**config.mk**
```make
export PLATFORM = asap7
export DESIGN_NAME = fma_round_pack
export DESIGN_NICKNAME = d
export VERILOG_FILES = /design/src/rtl/fma_round_pack.sv
export SDC_FILE = /design/constraint.sdc
export NUM_CORES = 1
export LEC_CHECK = 0
export BUFFER_PORTS_ARGS = -buffer_cell BUFx2_ASAP7_75t_R
export CAP_MARGIN = 40
export CORE_UTILIZATION = 57
export CORNER = WC
export DETAILED_ROUTE_END_ITERATION = 7
export PLACE_DENSITY = 0.82
export SYNTH_ARGS = -nofsm -noshare
export SYNTH_HDL_FRONTEND = slang
export SYNTH_SLANG_ARGS = --single-unit
export TNS_END_PERCENT = 10
```
**constraint.sdc**
```tcl
# times in ps, capacitances in fF
create_clock -name clk -period 520 [get_ports clk]
set_input_delay 52 -clock clk [delete_from_list [all_inputs] [get_ports clk]]
set_output_delay 52 -clock clk [all_outputs]
set_load 1 [all_outputs]
```
**src/rtl/fma_round_pack.sv**
```systemverilog
// rtl/fma_round_pack.sv - two-stage IEEE-754 single-precision round and pack (optional FMA_ROUND_MODES_EN)
module fma_round_pack #(
    parameter int SIG_WIDTH = 23,
    parameter int EXP_WIDTH = 8,
    parameter int BIAS      = 127
) (
    input  logic                   clk,
    input  logic                   rst_n,
    input  logic                   in_valid,
    output logic                   in_ready,
    input  logic                   in_sign,
    input  logic [SIG_WIDTH+3:0]   in_sig,
    input  logic [EXP_WIDTH+1:0]   in_exp,
    input  logic                   in_zero,
    input  logic                   in_inf,
    input  logic                   in_nan,
    input  logic                   in_invalid,
    input  logic [1:0]             rnd_mode,
    output logic                   out_valid,
    input  logic                   out_ready,
    output logic [SIG_WIDTH+EXP_WIDTH:0] result,
    output logic [3:0]             flags
);

    localparam logic [1:0] RM_RNE = 2'b00;
    localparam logic [1:0] RM_RTZ = 2'b01;
    localparam logic [1:0] RM_RUP = 2'b10;
    localparam logic [1:0] RM_RDN = 2'b11;

    // Largest biased exponent code; reaching it means the value is no longer finite.
    localparam int EXP_MAX = 2 * BIAS + 1;

    localparam int RW = SIG_WIDTH + EXP_WIDTH + 1;

    // Pipeline control
    logic adv2;
    logic adv1;
    logic v1;

    assign adv2     = ~out_valid | out_ready;
    assign adv1     = ~v1 | adv2;
    assign in_ready = adv1;

    // Effective rounding mode: only honoured when the mode feature is built in.
    logic [1:0] rnd_eff;
`ifdef FMA_ROUND_MODES_EN
    assign rnd_eff = rnd_mode;
`else
    logic unused_rnd_mode;
    assign unused_rnd_mode = ^rnd_mode;
    assign rnd_eff = RM_RNE;
`endif

    // Stage 1 combinational rounding decision
    logic lsb, g, rs, inexact, inc;
    logic [SIG_WIDTH+1:0] sum_in;

    // Decide whether to increment the kept significand
    always_comb begin
        lsb     = in_sig[3];
        g       = in_sig[2];
        rs      = in_sig[1] | in_sig[0];
        inexact = g | rs;
        inc     = 1'b0;
        case (rnd_eff)
            RM_RNE:  inc = g & (rs | lsb);
            RM_RTZ:  inc = 1'b0;
            RM_RUP:  inc = ~in_sign & inexact;
            RM_RDN:  inc = in_sign & inexact;
            default: inc = 1'b0;
        endcase
        sum_in = {1'b0, in_sig[SIG_WIDTH+3:3]} + {{(SIG_WIDTH+1){1'b0}}, inc};
    end

    // Stage 1 registers
    logic                 s1_sign;
    logic [EXP_WIDTH+1:0] s1_exp;
    logic [SIG_WIDTH+1:0] s1_sum;
    logic                 s1_inexact;
    logic                 s1_zero, s1_inf, s1_nan, s1_invalid;
    logic [1:0]           s1_rnd;

    // Capture a rounded beat whenever stage 1 is free or draining
    always_ff @(posedge clk or negedge rst_n) begin
        if (!rst_n) begin
            v1         <= 1'b0;
            s1_sign    <= 1'b0;
            s1_exp     <= '0;
            s1_sum     <= '0;
            s1_inexact <= 1'b0;
            s1_zero    <= 1'b0;
            s1_inf     <= 1'b0;
            s1_nan     <= 1'b0;
            s1_invalid <= 1'b0;
            s1_rnd     <= RM_RNE;
        end else if (adv1) begin
            v1 <= in_valid;
            if (in_valid) begin
                s1_sign    <= in_sign;
                s1_exp     <= in_exp;
                s1_sum     <= sum_in;
                s1_inexact <= inexact;
                s1_zero    <= in_zero;
                s1_inf     <= in_inf;
                s1_nan     <= in_nan;
                s1_invalid <= in_invalid;
                s1_rnd     <= rnd_eff;
            end
        end
    end

    // Stage 2 combinational renormalise, range check and pack
    logic signed [EXP_WIDTH+2:0] exp_adj;
    logic                        ovf, unf;
    logic [SIG_WIDTH-1:0]        frac;
    logic [RW-1:0]               inf_pat, max_pat, nxt_result;
    logic [3:0]                  nxt_flags;

    // Build the packed word and flags for the beat held in stage 1
    always_comb begin
        exp_adj = $signed({s1_exp[EXP_WIDTH+1], s1_exp})
                + $signed({{(EXP_WIDTH+2){1'b0}}, s1_sum[SIG_WIDTH+1]});
        frac    = s1_sum[SIG_WIDTH+1] ? '0 : s1_sum[SIG_WIDTH-1:0];
        ovf     = exp_adj >= EXP_MAX;
        unf     = exp_adj <= 0;
        inf_pat = {s1_sign, {EXP_WIDTH{1'b1}}, {SIG_WIDTH{1'b0}}};
        max_pat = {s1_sign, {(EXP_WIDTH-1){1'b1}}, 1'b0, {SIG_WIDTH{1'b1}}};
        nxt_result = {s1_sign, exp_adj[EXP_WIDTH-1:0], frac};
        nxt_flags  = {3'b000, s1_inexact};
        if (s1_nan) begin
            nxt_result = {1'b0, {EXP_WIDTH{1'b1}}, 1'b1, {(SIG_WIDTH-1){1'b0}}};
            nxt_flags  = {s1_invalid, 3'b000};
        end else if (s1_inf) begin
            nxt_result = inf_pat;
            nxt_flags  = 4'b0000;
        end else if (s1_zero) begin
            nxt_result = {s1_sign, {(RW-1){1'b0}}};
            nxt_flags  = 4'b0000;
        end else if (ovf) begin
            nxt_flags = 4'b0101;
            case (s1_rnd)
                RM_RTZ:  nxt_result = max_pat;
                RM_RUP:  nxt_result = s1_sign ? max_pat : inf_pat;
                RM_RDN:  nxt_result = s1_sign ? inf_pat : max_pat;
                default: nxt_result = inf_pat;
            endcase
        end else if (unf) begin
            nxt_result = {s1_sign, {(RW-1){1'b0}}};
            nxt_flags  = 4'b0011;
        end
    end

    // Output register; holds result and flags while the consumer stalls
    always_ff @(posedge clk or negedge rst_n) begin
        if (!rst_n) begin
            out_valid <= 1'b0;
            result    <= '0;
            flags     <= 4'b0000;
        end else if (adv2) begin
            out_valid <= v1;
            if (v1) begin
                result <= nxt_result;
                flags  <= nxt_flags;
            end
        end
    end

endmodule

```
==> key figures, run 1 <==
Layout
  • Layout Cells excl Fill: 686
  • # diodes: 0
  • Layout cell share with drive strength beyond 1: a little under two fifths
  • Final #Nets: 655
  • Layout fillers: 550
  • P&R area growth vs syn: 21.7%

Route
  • Routed WL: 1220 um
  • M2 wire length: 462 um
  • WL per Instance: 1.78 um
  • M3 WL: 571 um
  • Via density: 6.67
  • DR pass1 iterations: 4
  • Detail Route Antenna Nets: 0
  • WL M4: 134 um
  • DR iter-0 viols: about 170
  • DRC: 0
  • Total number of vias: 4575

Setup path
  • Startpoint types: register
  • Buf/Inv on CP: 1
  • Crit path max fanout: 23
  • Worst Path Arrival: around 530 ps
  • Cell depth of the worst flop-to-flop path: 5
  • Beginning of the worst register-to-register path: s1_exp[2]
  • Critical path class: register to register
  • Critical Path End Type: register
  • Worst path top cell family by delay: compound AO/OA/AOI/OAI gates
  • Worst Path Required: 589 ps
  • Crit-path cells: AO211x2, OA31x2, AND4x1, BUFx2, AO221x1
  • Crit path from: s1_exp[2]
  • Critical Path Max Stage Delay: roughly 130 ps
  • Critical-path top delay cell: DFFASRHQNx1
  • Crit path depth: 5

Logic synthesis
  • Avg Cell Area, Syn: 0.153 um^2
  • Synth area leaders: DFFASRHQNx1, NOR2x1, AO22x2, INVx1, AO21x1
  • Synth unique cells: 42
  • Seq cells post-synth: 78
  • Post-synth top area share: 46.2%
  • Asr flop ratio synth: 100%
  • Mapped Cells: 419
  • Yosys warnings: 1
  • Main synth FF type: DFFASRHQNx1
  • Most common cell in the netlist: DFFASRHQNx1
  • Most frequent cells after synthesis: DFFASRHQNx1, INVx1, NOR2x1, AO21x1, NAND2x1
  • Yosys top cell by area: DFFASRHQNx1
  • Sequential area share after synthesis: 46.2%
  • Post-Syn Area: roughly 64 um^2

STA
  • Final period utilization: 88.7%
  • Final hold vios: 0
  • Final Max Slew Viols: 0
  • Layout Skew: 10.1 ps
  • Tmin final: between 400 and 500 ps
  • Max Fclk: about 2.2 GHz
  • Hold slack final: 8.10 ps
  • Tightest Pin Transition: about 230 ps
  • Setup tns final: 0 ps
  • Final setup vio count: 0
  • Worst slew margin: a little over a quarter
  • RSZ-0062 raised after global routing: false

Clock network
  • H-tree Lvls: 3
  • Sink Count: just under 80
  • Longest Clk Path Bufs: 2
  • Clock Latency Late Sink: 97 ps
  • CTS clk-pin slew, worst paths: between 50 and 60 ps
  • Setup fix buffers added after clock tree synthesis: 0
  • Hold-fix buffers, CTS: 29
  • CTS root buffer: BUFx2
  • Cts bufs inserted: 9
  • CTS tree: built
  • CTS resizes: 0

Power and ir drop
  • Pleak: 698 nW
  • Worst vdd rail ir drop: 2.38 mV
  • Cell Pwr Density: a little over 4000 nW/um^2

Die
  • Die span in y: 12.6 um
  • Row count: 38
  • Die X: 12.6 um
  • CORE AREA: 108 um^2
  • I/O pins: 86
  • Initial core utilization: 59.3%
  • Die area: between 150 and 200 um^2

Global route
  • Wire length of the first global-routing pass: 2020 um
  • Total track usage: 9.57%
  • Overflow after GRT: 0
  • Vias in the first global route: around 4300
  • Pin count of the biggest net entering global routing: 50

Place
  • HPWL Detailed: 886 um
  • Final Wtd Congestion: around 0.57
  • Port Buffers: 83
  • Placed cells: 630

Flow run
  • Max-cap violations: 0

Min path
  • Class of the tightest hold or removal check: input pin to asynchronous set/reset pin

Outcome
  • Status: finished, final reports clean
area by class of cell:
type	count	area (um^2)	area share [%]
sequential	78	29.6	37.9
multi-input combinational	254	29.1	37.3
timing repair buffer	134	10.0	12.8
tie	78	3.41	4.38
inverter	52	2.27	2.92
tap	76	2.22	2.84
clock buffer	14	1.39	1.78
state kept, by name (all words and copies together) (netlist names):
name        flops
s1_zero         1
v1              1
s1_sign         1
s1_inf          1
result         32
s1_nan          1
s1_sum         24
s1_exp         10
out_valid       1
s1_invalid      1
flags           4
s1_inexact      1
worst register-to-register path: cells and delay by family, from the launching register on:
family / cells / stage delay (ps)
DFF: 1 / 127
buffers and inverters: 1 / 78
AOI/OAI and AO/OA: 3 / 178
and+or+nand+nor: 1 / 51
placed cells by master, fill, tap and decap left out, drive strengths merged, types with 5 or more instances in the layout:
| master | synthesis | routed |
|---|---|---|
| AND2 | 11 | 11 |
| AND3 | 13 | 13 |
| AND4 | 14 | 14 |
| AND5 | 11 | 11 |
| AO21 | 24 | 24 |
| AO22 | 22 | 22 |
| AOI21 | 6 | 6 |
| AOI221 | 9 | 9 |
| BUF | 34 | 148 |
| DFFASRHQN | 78 | 78 |
| INV | 52 | 52 |
| NAND2 | 24 | 24 |
| NOR2 | 46 | 46 |
| OA21 | 15 | 15 |
| OA211 | 5 | 5 |
| OA31 | 5 | 5 |
| OAI21 | 5 | 5 |
| OR3 | 7 | 7 |
| TIEHI | 1 | 78 |
| XNOR2 | 5 | 5 |
report_power, final:
group	internal, mW	switching, mW	leakage (nW)
registers	0.134	0.0152	182
clock network	0.0341	0.0435	22.2
logic	0.0465	0.0479	494
total	0.215	0.107	698
metal layers:
layer | GRT usage (%) | part of all wire [%]
M6 | 0 | 0
M5 | 4.10 | 4.6
M4 | 2.69 | 11
M2 | 23.2 | 38
M7 | 0 | 0
M3 | 17.5 | 47
stage by stage:
stage / cell area (um^2) / power [mW] / setup slack [ps] / util (%)
CTS: 77.0 / 0.322 / 59.7 / 71.3
finish: 78.0 / 0.322 / 58.6 / 72.2
floorplan: 67.4 / 0.219 / 130 / -
global placement: 73.5 / 0.242 / 75.0 / 68.0
detailed placement: 73.5 / 0.244 / 68.8 / 68.0
global route: 78.0 / 0.335 / 39.0 / 72.2
logic make-up after synthesis:
logic type                synth area share (%)
buffers and inverters                     8.31
other                                   0.0683
DFF                                       46.2
AOI/OAI and AO/OA                         22.1
xor gates and xnor gates                  2.25
and+or+nand+nor                           21.1
worst paths after layout:
path,to,slack [ps]
max,result[22],59
min reg2reg,result[29],85
max in group asynchronous,s1_sum[21],350
max reg2reg,result[22],59
min,s1_sum[16],8
min in group clk,s1_sum[1],8
Power figures use the tool's default switching activity.
==> inputs of run 2 (changes only) <==
Settings changed: CTS_BUF_LIST from default to BUFx16f_ASAP7_75t_R.
==> run 2 against run 1 <==
Compared with the run above:
- total power grew 21%
- final cell count fell by 6.1%
- utilization decreased by 1.2 points
- highest routed layer unchanged
- first-iteration DRC count down 18%
==> key figures, run 2 (same netlist as run 1, synthesis figures left out) <==
Setup path
  • Critical Path Max Stage Delay: 115 ps (was 127 ps)
  • Startpoint types: register (unchanged)
  • Crit path max fanout: 23 (unchanged)
  • Worst path top cell family by delay: compound AO/OA/AOI/OAI gates (unchanged)
  • Worst Path Required: 551 ps (was 589 ps)
  • Buf/Inv on CP: 1 (unchanged)
  • Worst Path Arrival: 490 ps (was 531 ps)
  • Critical Path End Type: register (unchanged)
  • Critical path class: register to register (unchanged)
  • Critical-path top delay cell: DFFASRHQNx1 (unchanged)
  • Crit-path cells: AO211x2, OA31x2, AND4x1, BUFx2, AO221x1 (unchanged)

Clock network
  • Hold-fix buffers, CTS: 0 (was 29)
  • Longest Clk Path Bufs: 2 (unchanged)
  • CTS clk-pin slew, worst paths: 15 ps (was 56 ps)
  • Cts bufs inserted: 9 (unchanged)
  • H-tree Lvls: 3 (unchanged)
  • Clock Latency Late Sink: 65 ps (was 97 ps)
  • Sink Count: 78 (unchanged)
  • CTS resizes: 0 (unchanged)
  • CTS root buffer: BUFx16f (was BUFx2)
  • Setup fix buffers added after clock tree synthesis: 0 (unchanged)
  • CTS tree: built (unchanged)

Layout
  • Layout cell share with drive strength beyond 1: 32.2% (was 37.2%)
  • Final Cell Area: 76.7 um^2 (was 78.0 um^2)
  • Max reg flops: 32 (unchanged)
  • Layout Cells excl Fill: 644 (was 686)
  • Commonest non-fill, non-tap cell in the layout: BUFx2 (unchanged)
  • # diodes: 0 (unchanged)
  • Top reg by flops: result (unchanged)
  • Final #Nets: 613 (was 655)
  • Commonest non-fill, non-tap cells in the layout: BUFx2, DFFASRHQNx1, TIEHIx1 (unchanged)
  • P&R area growth vs syn: 19.7% (was 21.7%)
  • Top Registers: result x32, s1_sum x24, s1_exp x10 (unchanged)

STA
  • Max Fclk: 2.18 GHz (was 2.17 GHz)
  • Tightest Pin Transition: 231 ps (was 233 ps)
  • Worst slew margin: 27.7% (was 27.2%)
  • RSZ-0062 raised after global routing: false (unchanged)
  • Final setup vio count: 0 (unchanged)
  • Setup tns final: 0 ps (unchanged)
  • Final Max Slew Viols: 0 (unchanged)
  • Hold slack final: 19.0 ps (was 8.10 ps)
  • Layout Skew: 4.98 ps (was 10.1 ps)
  • Final hold vios: 0 (unchanged)
  • Tmin final: 459 ps (was 461 ps)
  • Final period utilization: 88.3% (was 88.7%)

Power and ir drop
  • Sw frac: 29.8% (was 33.1%)
  • Worst vdd rail ir drop: 3.01 mV (was 2.38 mV)
  • Clock power frac: 37.8% (was 24.1%)
  • Gate power share: 23.3% (was 29.5%)
  • P_int: 0.274 mW (was 0.215 mW)
  • Pleak: 702 nW (was 698 nW)
  • Cell Pwr Density: 5100 nW/um^2 (was 4130 nW/um^2)
  • Seq pwr share: 38.8% (was 46.5%)
  • Sw Pwr: 0.116 mW (was 0.107 mW)

Global route
  • Pin count of the biggest net entering global routing: 50 (unchanged)
  • Vias in the first global route: 4216 (was 4271)
  • Total track usage: 9.61% (was 9.57%)
  • Wire length of the first global-routing pass: 2010 um (was 2020 um)
  • Overflow after GRT: 0 (unchanged)

Place
  • Final Wtd Congestion: 0.568 (unchanged)
  • Port Buffers: 83 (unchanged)
  • HPWL Detailed: 886 um (unchanged)
  • Placed Area: 73.5 um^2 (unchanged)
  • Placed cells: 630 (unchanged)

Die
  • Die X: 12.6 um (unchanged)
  • Die span in y: 12.6 um (unchanged)
  • Die area: 159 um^2 (unchanged)
  • Initial core utilization: 59.3% (unchanged)
  • Row count: 38 (unchanged)
  • CORE AREA: 108 um^2 (unchanged)
  • I/O pins: 86 (unchanged)

Route
  • Via density: 6.88 (was 6.67)
  • WL per Instance: 1.90 um (was 1.78 um)
  • Detail Route Antenna Nets: 0 (unchanged)
  • DR pass1 iterations: 4 (unchanged)
  • DR iter-0 viols: 139 (was 169)
  • Routed WL: 1220 um (unchanged)
  • Total number of vias: 4431 (was 4575)
  • DRC: 0 (unchanged)

Min path
  • Class of the tightest hold or removal check: input pin to register (was input pin to asynchronous set/reset pin)

Outcome
  • Status: finished, final reports clean (unchanged)

Flow run
  • Max-cap violations: 0 (unchanged)
## run 2: final timing paths
path	slack [ps]	endpoint	cells past startpoint	startpoint
max	61	result[22]	5	s1_exp[2]
min	19	s1_exp[0]	2	in_exp[0]
max reg2reg	61	result[22]	5	s1_exp[2]
min reg2reg	86	result[29]	1	result[29]
max in group asynchronous	338	s1_sum[15]	2	rst_n
min in group asynchronous	29	s1_sum[16]	1	rst_n
## run 2: layout make-up
class	count	area (um^2)
clock inverters	5	0.262
multi-input cells	254	29.1
well taps	76	2.22
flip-flops and latches	78	29.6
inverters	52	2.27
tie cells	78	3.41
fillers	551	31.4
clock buffers	9	2.89
repair buffers	92	6.94
## run 2: layer usage
metal	wire length (um)	GRT usage (%)
M7	0	0
M6	0	0
M5	58	4.30
M4	136	3.21
M3	569	17.4
M2	460	22.9
## run 2: power by group through the flow
stage               Combinational, mW  Clock (mW)  Sequential (mW)
detailed placement             0.0908           0            0.153
finish                         0.0912       0.148            0.152
global route                   0.0967       0.154            0.153
global placement               0.0895           0            0.153
floorplan                      0.0700           0            0.149
CTS                            0.0914       0.149            0.152
## run 2: through the flow
step	worst slack (ps)	util (%)	total power [mW]
after floorplan	130	-	0.219
after global placement	75.0	68.0	0.242
after CTS	61.1	71.0	0.393
after global routing	44.6	71.0	0.404
final	60.8	71.0	0.391
after detailed placement	68.8	68.0	0.244
==> inputs of run 3 (changes only) <==
Settings changed: ABC_AREA from default to 1.
==> run 3 against run 2 <==
Compared with the run above:
- combinational power is 20% higher
- clock skew is 0.13 ps lower
- sequential cell count stayed put
- non-clock buffer count is 13 higher
- register-to-register slack worse by 55 ps
- utilization is 0.37 points higher
- synthesized cell count is 7.6% higher
- cell area is 3.7% higher
- synthesized area is 0.52% higher
- wire length is 3.8% lower
- critical path type unchanged
- critical endpoint is now result[7]
==> key figures, run 3 <==
Setup path
  • Crit path max fanout: 11 (was 23)
  • Cell depth of the worst flop-to-flop path: 9 (was 5)
  • Worst Path Arrival: 539 ps (was 490 ps)
  • R2r setup slk: 6 ps (was 61 ps)
  • Beginning of the worst register-to-register path: s1_sum[24] (was s1_exp[2])
  • Critical path class: register to register (unchanged)
  • Critical Path End Type: register (unchanged)
  • Worst Path Required: 544 ps (was 551 ps)
  • Startpoint types: register (unchanged)
  • RR Endpoint: result[7] (was result[22])

Route
  • M2 wire length: 441 um (was 460 um)
  • DR pass1 iterations: 4 (unchanged)
  • DR iter-0 viols: 109 (was 139)
  • Total number of vias: 4496 (was 4431)
  • Detail Route Antenna Nets: 0 (unchanged)
  • Routed WL: 1180 um (was 1220 um)
  • WL per Instance: 1.66 um (was 1.90 um)
  • DRC: 0 (unchanged)
  • M3 WL: 570 um (was 569 um)
  • Via density: 6.34 (was 6.88)
  • WL M4: 111 um (was 136 um)

Logic synthesis
  • Main synth FF type: DFFASRHQNx1 (unchanged)
  • Avg Cell Area, Syn: 0.143 um^2 (was 0.153 um^2)
  • XOR/XNOR Fraction of Synth Area: 1.74% (was 2.25%)
  • Post-Syn Area: 64.4 um^2 (was 64.0 um^2)
  • Yosys top cell by area: DFFASRHQNx1 (unchanged)
  • Area share of fa/ha/maj cells after synthesis: 0% (unchanged)
  • Synth area leaders: DFFASRHQNx1, NOR2x1, OAI22x1, AO21x1, INVx1 (was DFFASRHQNx1, NOR2x1, AO22x2, INVx1, AO21x1)
  • Most common cell in the netlist: DFFASRHQNx1 (unchanged)
  • Sequential area share after synthesis: 45.9% (was 46.2%)
  • Largest family of logic cells by synthesized area: simple AND/OR/NAND/NOR gates (was compound AO/OA/AOI/OAI gates)
  • Asr flop ratio synth: 100% (unchanged)
  • Simple-gate share of the synthesized area: 22.6% (was 21.1%)
  • Compound-Gate Fraction of Synth Area: 21.3% (was 22.1%)
  • Synth unique cells: 31 (was 42)
  • Most frequent cells after synthesis: DFFASRHQNx1, INVx1, NOR2x1, AO21x1, NAND2x1 (unchanged)
  • Post-synth top area share: 45.9% (was 46.2%)
  • Yosys warnings: 1 (unchanged)
  • Seq cells post-synth: 78 (unchanged)
  • Mapped Cells: 451 (was 419)

Layout
  • Commonest non-fill, non-tap cells in the layout: BUFx2, INVx1, DFFASRHQNx1, TIEHIx1, NOR2x1 (was BUFx2, DFFASRHQNx1, TIEHIx1)
  • Post-layout util: 71.3% (was 71.0%)
  • Final Cell Area: 79.5 um^2 (was 76.7 um^2)
  • Top reg by flops: result (unchanged)
  • Final #Nets: 674 (was 613)
  • Commonest non-fill, non-tap cell in the layout: BUFx2 (unchanged)
  • Seq. cell area: 29.6 um^2 (unchanged)
  • Max reg flops: 32 (unchanged)
  • Layout fillers: 577 (was 551)
  • Top Registers: result x32, s1_sum x24, s1_exp x10 (unchanged)
  • P&R area growth vs syn: 23.5% (was 19.7%)
  • Layout cell share with drive strength beyond 1: 24.6% (was 32.2%)
  • # diodes: 0 (unchanged)
  • Area of the multi-input gates: 29.5 um^2 (was 29.1 um^2)

STA
  • Hold slack final: 3.21 ps (was 19.0 ps)
  • Fin worst setup slack: 5.67 ps (was 60.8 ps)
  • Final period utilization: 98.9% (was 88.3%)
  • Final Max Slew Viols: 0 (unchanged)
  • Tmin final: 514 ps (was 459 ps)
  • Tightest Pin Transition: 230 ps (was 231 ps)
  • Final setup vio count: 0 (unchanged)
  • RSZ-0062 raised after global routing: true (was false)
  • Worst slew margin: 28.3% (was 27.7%)
  • Max Fclk: 1.94 GHz (was 2.18 GHz)
  • Layout Skew: 4.85 ps (was 4.98 ps)
  • Final hold vios: 0 (unchanged)

Die
  • I/O pins: 86 (unchanged)
  • CORE AREA: 111 um^2 (was 108 um^2)
  • Die span in y: 12.6 um (about the same)
  • Die X: 12.6 um (about the same)
  • Die area: 159 um^2 (about the same)
  • Initial core utilization: 57.8% (was 59.3%)
  • Row count: 39 (was 38)

Place
  • Dpl ws: -8.84 ps (was 68.8 ps)
  • Final Wtd Congestion: 0.548 (was 0.568)
  • Port Buffers: 83 (unchanged)
  • Placed Area: 76.0 um^2 (was 73.5 um^2)
  • HPWL Detailed: 893 um (was 886 um)

Power and ir drop
  • Cell Pwr Density: 5090 nW/um^2 (was 5100 nW/um^2)
  • Pleak: 729 nW (was 702 nW)
  • Design Power: 0.404 mW (was 0.391 mW)
  • Worst vdd rail ir drop: 3.37 mV (was 3.01 mV)

Clock network
  • Longest Clk Path Bufs: 2 (unchanged)
  • H-tree Lvls: 3 (unchanged)
  • CTS tree: built (unchanged)
  • CTS root buffer: BUFx16f (unchanged)
  • Clock Latency Late Sink: 65 ps (about the same)
  • CTS clk-pin slew, worst paths: 15 ps (about the same)
  • Cts bufs inserted: 9 (unchanged)
  • Sink Count: 78 (unchanged)

Min path
  • Min-delay src: out_ready (was in_exp[0])
  • Min-Delay Endpoint: out_valid (was s1_exp[0])
  • Class of the tightest hold or removal check: input pin to register (unchanged)
  • Hold depth: 2 (unchanged)

Global route
  • Pin count of the biggest net entering global routing: 63 (was 50)
  • Overflow after GRT: 0 (unchanged)
  • Total track usage: 9.08% (was 9.61%)
  • Wire length of the first global-routing pass: 1910 um (was 2010 um)
  • Vias in the first global route: 4186 (was 4216)

Outcome
  • Status: finished, final reports clean (unchanged)

Flow run
  • Max-cap violations: 0 (unchanged)
[run 3: worst max-delay path, stage by stage (launching register included)]
cell and delay (ps):
DFFASRHQNx1 100, NOR2x2 41, NAND2x1 50, XOR2x2 60, NAND3x1 26, OR2x4 41
OAI21x1 17, AOI21x1 46, NAND2x2 53, OAI22x1 33
[run 3: through the flow]
stage               TNS, ps  std cells
finish                    0        709
global route           -137        709
CTS                    -202        707
detailed placement     -125        691
global placement          0        691
floorplan             -1872        528
[run 3: final cells by class]
cell class              instances  area share [%]
flip-flops and latches         78            37.2
multi-input cells             274            37.2
repair buffers                105            9.89
inverters                      80            4.53
tie cells                      78            4.29
clock buffers                   9            3.63
well taps                      78            2.86
clock inverters                 7           0.440
[run 3: report_power, final]
part | internal [mW] | total [mW] | switching (mW)
registers | 0.133 | 0.145 | 0.0127
clock network | 0.0948 | 0.150 | 0.0548
logic | 0.0459 | 0.109 | 0.0629
total | 0.273 | 0.404 | 0.130
[run 3: logic make-up after synthesis]
group,Yosys count
AO/OA/AOI/OAI,120
XOR/XNOR,7
buffers and inverters,99
flip-flops,78
other,1
AND/OR/NAND/NOR,146
[run 3: metal layers]
layer,vias to the layer above,part of all wire [%],global-route usage (%)
M1,1733,-,-
M2,2426,37,21.8
M3,276,48,17.1
M4,61,9.4,2.47
M5,0,4.7,3.67
M6,0,0,0
M7,-,0,0
[run 3: repair_timing]
item | 4_1_cts | 5_1_grt
pin swaps | 2 | 3
hold buffers | 0 | 0
endpoints found under the hold margin | 0 | 0
setup buffers | 0 | 1
setup endpoints to repair | 22 | 22
gates cloned | 0 | 1
resized for setup | 0 | 2
[run 3: how the worst max path moves through the flow]
stage / from / end / slack, ps
finish: s1_sum[24] / result[7] / 6
global route: s1_sum[24] / result[9] / -9
CTS: s1_sum[24] / result[9] / -13
detailed placement: s1_exp[2] / result[9] / -9
global placement: s1_exp[2] / result[10] / 3
floorplan: s1_exp[1] / result[10] / -86
